**src/rtl/tia_missile_motion.sv**
```systemverilog
// tia_missile_motion: HMOVE extra-clock (mec_bar) burst generator for one missile.
// Define TIA_HMOVE_BLANK_EN to add the 8-pixel late-HBLANK extension on hmove_blank.
module tia_missile_motion (
    input  logic       clk,
    input  logic       reset,
    input  logic       hmove,
    input  logic       hmm_wr,
    input  logic [3:0] hmm_data,
    input  logic       hmclr,
    input  logic       hblank,
    output logic       mec_bar,
    output logic       hmove_active,
    output logic       hmove_blank
);
    typedef enum logic {IDLE, RUN} state_t;
    state_t     state_q, state_d;
    logic [3:0] hmm_q, tick_cnt_q, tick_cnt_d;
    logic [1:0] phase_q;
    logic [4:0] pulse_cnt_q, pulse_cnt_d, target;
    logic       motion_en_q, motion_en_d, mec_q, mec_d, tick;

    // Flipping the sign bit maps -8..+7 onto 0..15 pulses.
    assign target       = {1'b0, ~hmm_q[3], hmm_q[2:0]};
    assign tick         = phase_q == 2'd3;
    assign mec_bar      = mec_q;
    assign hmove_active = state_q == RUN;

    always_ff @(posedge clk or posedge reset)
        if (reset) hmm_q <= '0;
        else if (hmclr) hmm_q <= '0;
        else if (hmm_wr) hmm_q <= hmm_data;

    always_ff @(posedge clk or posedge reset)
        if (reset) begin
            state_q     <= IDLE;
            phase_q     <= '0;
            tick_cnt_q  <= '0;
            pulse_cnt_q <= '0;
            motion_en_q <= 1'b0;
            mec_q       <= 1'b1;
        end else begin
            state_q     <= state_d;
            phase_q     <= phase_q + 2'd1;
            tick_cnt_q  <= tick_cnt_d;
            pulse_cnt_q <= pulse_cnt_d;
            motion_en_q <= motion_en_d;
            mec_q       <= mec_d;
        end

    // A strobe on a tick edge restarts the sequence and swallows that tick.
    always_comb begin
        state_d     = state_q;
        tick_cnt_d  = tick_cnt_q;
        pulse_cnt_d = pulse_cnt_q;
        motion_en_d = motion_en_q;
        mec_d       = 1'b1;
        if (hmove) begin
            state_d     = RUN;
            tick_cnt_d  = '0;
            pulse_cnt_d = '0;
            motion_en_d = 1'b1;
        end else if (state_q == RUN && tick) begin
            if (motion_en_q && pulse_cnt_q < target) begin
                mec_d       = 1'b0;
                pulse_cnt_d = (pulse_cnt_q == 5'd16) ? pulse_cnt_q : pulse_cnt_q + 5'd1;
            end else if (pulse_cnt_q >= target) begin
                motion_en_d = 1'b0;
            end
            tick_cnt_d = tick_cnt_q + 4'd1;
            state_d    = (tick_cnt_q == 4'd15) ? IDLE : RUN;
        end
    end

`ifdef TIA_HMOVE_BLANK_EN
    logic       late_q;
    logic [2:0] late_cnt_q;

    // Latch holds through HBLANK, then for 8 more cycles after it falls.
    always_ff @(posedge clk or posedge reset)
        if (reset) begin
            late_q     <= 1'b0;
            late_cnt_q <= '0;
        end else if (hmove && hblank) begin
            late_q     <= 1'b1;
            late_cnt_q <= '0;
        end else if (late_q) begin
            if (hblank) late_cnt_q <= '0;
            else if (late_cnt_q == 3'd7) late_q <= 1'b0;
            else late_cnt_q <= late_cnt_q + 3'd1;
        end

    assign hmove_blank = hblank | late_q;
`else
    assign hmove_blank = hblank;
`endif
endmodule

```
**config.mk**
```make
export PLATFORM = asap7
export DESIGN_NAME = tia_missile_motion
export DESIGN_NICKNAME = d
export VERILOG_FILES = /design/src/rtl/tia_missile_motion.sv
export SDC_FILE = /design/constraint.sdc
export NUM_CORES = 1
export LEC_CHECK = 0
export BUFFER_PORTS_ARGS = -buffer_cell BUFx2_ASAP7_75t_R
export CORE_MARGIN = 1
export CORE_UTILIZATION = 38
export CORNER = TC
export CTS_BUF_LIST = BUFx4_ASAP7_75t_R BUFx8_ASAP7_75t_R BUFx16f_ASAP7_75t_R
export CTS_CLUSTER_DIAMETER = 5
export DETAILED_ROUTE_END_ITERATION = 7
export GPL_TIMING_DRIVEN = 1
export MAX_ROUTING_LAYER = M5
export SLEW_MARGIN = 10
export SYNTH_ARGS = -nofsm -noshare
export SYNTH_HDL_FRONTEND = slang
export SYNTH_SLANG_ARGS = --single-unit
```
**constraint.sdc**
```tcl
# times in ps, capacitances in fF
create_clock -name clk -period 520 [get_ports clk]
set_clock_uncertainty 5 [all_clocks]
set_input_delay 78 -clock clk [delete_from_list [all_inputs] [get_ports clk]]
set_output_delay 78 -clock clk [all_outputs]
set_load 1 [all_outputs]
```
Yosys cells after proc, flatten, opt, wreduce, memory -nomap -nowiden

Cells that the tools add are included.

Output and inout bits: 3
Bits in registers: 18
Input bits: 10

$lt $le $gt $ge: 2
Bitwise gates (word level): 1
Muxes and demuxes: 18
Add/subtract/negate cells: 3
Reductions and logical operators: 8
Eq/ne operators: 5

Operator list:

| kind                                         | count |
|---|---|
| 2-to-1 mux 5 bit                             | 4 |
| 2-to-1 mux 4 bit                             | 4 |
| 2-to-1 mux 1 bit                             | 10 |
| nonzero test 2 bit                           | 4 |
| AND reduction 3 bit                          | 2 |
| adder 5 x 1 -> 5 bit, second input constant  | 1 |
| equality test 5 bit, second input constant   | 1 |
| greater-or-equal comparator 5 x 4 -> 1 bit   | 1 |
| less-than comparator 5 x 4 -> 1 bit          | 1 |
| adder 4 x 1 -> 4 bit, second input constant  | 1 |
| equality test 4 bit, second input constant   | 1 |
| inequality test 2 bit, second input constant | 2 |
| adder 2 x 1 -> 2 bit, second input constant  | 1 |
| equality test 2 bit, second input constant   | 1 |
| logical AND 1 bit                            | 2 |
| inverter 1 bit                               | 1 |

Longest topological paths before layout

Depth after elaboration: 6
Depth in mapped cells: 6
Depth with buffers taken out: 6

Worst setup path after synthesis

OpenSTA, ideal clock, no wires.

Path kind: register to register
Start: register pulse_cnt_q[0]
End: register pulse_cnt_q[3]
Cell stages (with the launch flop): 6
Data arrival time: 232.0 ps
Required time: 487.0 ps
Period minus slack after synthesis: 265.0 ps
Slack: 255.0 ps
Setup time: 28.0 ps
Cell sequence: DFFASRHQNx1 OA211x2 OA22x2 OA211x2 AO21x1 OAI22x1

Longest elaborated chain between the ends: 5

Ends and longest elaborated chain:

| what                     | line | RTL |
|---|---|---|
| start: declaration       | 19   | `logic [4:0] pulse_cnt_q, pulse_cnt_d, target;` |
| start signal: assignment | 45   | `pulse_cnt_q <= pulse_cnt_d;` |
| adder 5 x 1 -> 5 bit     | 65   | `pulse_cnt_d = (pulse_cnt_q == 5'd16) ? pulse_cnt_q : pulse_cnt_q + 5'd1;` |
| 2-to-1 mux 5 bit         | 65   |  |
| 2-to-1 mux 5 bit         | 63   | `if (motion_en_q && pulse_cnt_q < target) begin` |
| 2-to-1 mux 5 bit         | 62   | `end else if (state_q == RUN && tick) begin` |
| 2-to-1 mux 5 bit         | 57   | `if (hmove) begin` |

Parallel ways exist; a longest one is shown, timed or not. The select of a mux whose other input is x is not followed.
A chain may end at the register's enable or synchronous reset.

Final worst setup path

Ends and elaborated chain as after synthesis.

==> results.cfg <==
[setup_path]
worstSetupStartpointType = register
cp_cell_sequence = OA211x2 -> OA22x2 -> OA211x2 -> AO21x1 -> OAI22x1
reg2reg_from = pulse_cnt_q[0]$_DFFE_PP0P_
crit_fanout = 6
required_ps = 549
reg2reg_slack_ps = 249
end_kind = register
cp_slowest_stage_delay_ps = 81
arrival_ps = 300
cp_common_cell = OA211x2
r2r-end = pulse_cnt_q[3]$_DFFE_PP0P_
reg2reg_depth = 5
crit_family = compound AO/OA/AOI/OAI gates
cp_num_buf_inv = 0
crit_type = reg2reg
critPathSlowestCell = DFFASRHQNx1

[timing]
finalHoldViolCount = 0
finalSetupTns_ps = 0
hold_ws_ps = 38.42
fin_crit_ps = 271.0
relSlewSlack_pct = 53.04
setup_viol = 0
tightest_slew_ps = 150.3
rsz0062_at_grt = no
fin_ws_ps = 249.0
report.final.slew_viol_count = 0
fin_crit_sh_pct = 52.11
fmax_mhz = 3690

[layout]
area_growth_pct = 23.74
antennaDiodeCount = 0
design_area_um2 = 15.80
layout_common_cells = DFFASRHQNx1, TIEHIx1, INVx1, BUFx2, OAI21x1
nets = 122
final_core_util_pct = 48.70
drive_gt1_share_pct = 28.83

[global_routing]
grt_use_total_pct = 5.662
grt_start_max_net_pins = 19
overflow = 0
grt_pass1_wl_um = 327
grt_pass1_vias = 786

[floorplan]
die_h_um = 7.797
coreArea_um2 = 32.46
rows = 21
die-area_um2 = 60.79
ioPinCount = 13
dieWidth_um = 7.797
start_util_pct = 39.35

[clock_tree]
clk_path_buf_depth = 2
cts_setup_buffers = 0
cts_root_buf = BUFx4
cts_tree = done
cts_hold_buf = 0
cts_buffers = 3
cts_resized = 0
ctsHtreeMaxLevel = 1
path_clk_slew_ps = 21
clkLatencyLatePin_ps = 51
cts_sinks = 18

[job]
cap_violations = 0

[synth]
ys_seq_area_share_pct = 53.42
synth-seq-cells = 18
netlist-cell-type-count = 22
ys.flop_type = DFFASRHQNx1
netlist_instances = 82
syn_avg_cell_area_um2 = 0.1558
synth.cell_area_um2 = 12.77
async_flop_share_pct = 100.0
synth_warnings = 1

[place]
io_buffers = 10
preCtsSetupSlack_ps = 245.4
gp_congestion = 0.5102
hpwl_um = 133.7
place_area_um2 = 15.32

[detailed_routing]
drc = 0
drtIter0Drc = 29
via_count = 769
drt-wirelength-per-cell_um = 1.176
wirelength_um = 180
viasPerCell = 5.026
drtPass1Iterations = 3
ant_nets = 0

[min_path]
min_path_type = in2reg
worstHoldStart = hmclr
min_to = hmm_q[0]$_DFFE_PP0P_
whs_path_depth = 2

[power]
max-vdd-ir-drop_mv = 1.687
power_density_nw_per_um2 = 4141
p_leak_nw = 10.19

[status]
status = finished, final reports clean
[Yosys cell counts (3+ instances only)]
master | n | area (um2)
OAI21x1 | 7 | 0.8165
OR3x1 | 4 | 0.3499
XOR2x2 | 3 | 0.4811
AO21x1 | 5 | 0.4374
DFFASRHQNx1 | 18 | 6.823
NAND2x1 | 6 | 0.5249
OA21x2 | 4 | 0.4082
INVx1 | 10 | 0.4374
NOR2x1 | 6 | 0.5249
AND2x2 | 3 | 0.2624
[cells by family (layout without fill, tap and decap cells)]
kind of cell,Yosys count,in the layout,synth area share [%]
AND/OR/NAND/NOR,26,26,18.49
buffers and inverters,12,24,4.566
other,1,18,0.3425
AO/OA/AOI/OAI,21,21,18.15
XOR/XNOR,4,4,5.023
flip-flops,18,18,53.42
[power by group]
part	switching, mW	total [mW]	internal, mW
Sequential	0.000862	0.0287	0.0278
Combinational	0.00451	0.00753	0.00302
Clock	0.0124	0.0292	0.0168
[state kept, by name, indices dropped and copies added, names as in the netlist]
register      count
hmove_active      1
phase_q           2
motion_en_q       1
tick_cnt_q        4
mec_bar           1
hmm_q             4
pulse_cnt_q       5
[area by class of cell]
type	count	area [um2]
clock buffers	4	0.4811
fillers	168	16.65
inverters	10	0.4374
multi-input cells	51	5.322
flip-flops and latches	18	6.823
well taps	42	1.225
tie cells	18	0.7873
repair buffers	10	0.7290
[worst reg2reg max path, stage by stage (launching register included)]
cell and delay (ps):
DFFASRHQNx1 81, OA211x2 50, OA22x2 28, OA211x2 35, AO21x1 37, OAI22x1 18
[per-layer routing]
layer	share of wire [%]	track usage (%)	wire [um]
M2	39	9.597	71
M3	50	8.084	90
M4	5.6	1.681	10
M5	4.4	2.035	8
M6	0	-	0
M7	0	-	0
[how the worst max path moves through the flow]
stage / end / start / cells past startpoint / slack (ps)
floorplan: pulse_cnt_q[3]$_DFFE_PP0P_ / pulse_cnt_q[0]$_DFFE_PP0P_ / 5 / 255
global placement: pulse_cnt_q[3]$_DFFE_PP0P_ / pulse_cnt_q[0]$_DFFE_PP0P_ / 5 / 248
detailed placement: pulse_cnt_q[3]$_DFFE_PP0P_ / pulse_cnt_q[0]$_DFFE_PP0P_ / 5 / 245
CTS: pulse_cnt_q[0]$_DFFE_PP0P_ / pulse_cnt_q[0]$_DFFE_PP0P_ / 5 / 249
global route: pulse_cnt_q[3]$_DFFE_PP0P_ / pulse_cnt_q[1]$_DFFE_PP0P_ / 5 / 244
finish: pulse_cnt_q[3]$_DFFE_PP0P_ / pulse_cnt_q[0]$_DFFE_PP0P_ / 5 / 249
[through the flow]
stage / total power, mW / instances
2_1_floorplan: 0.03529 / 99
3_3_place_gp: 0.03689 / 149
3_5_place_dp: 0.03694 / 149
4_1_cts: 0.06598 / 153
5_1_grt: 0.06771 / 153
6_report: 0.06545 / 153
Power figures use the tool's default switching activity.
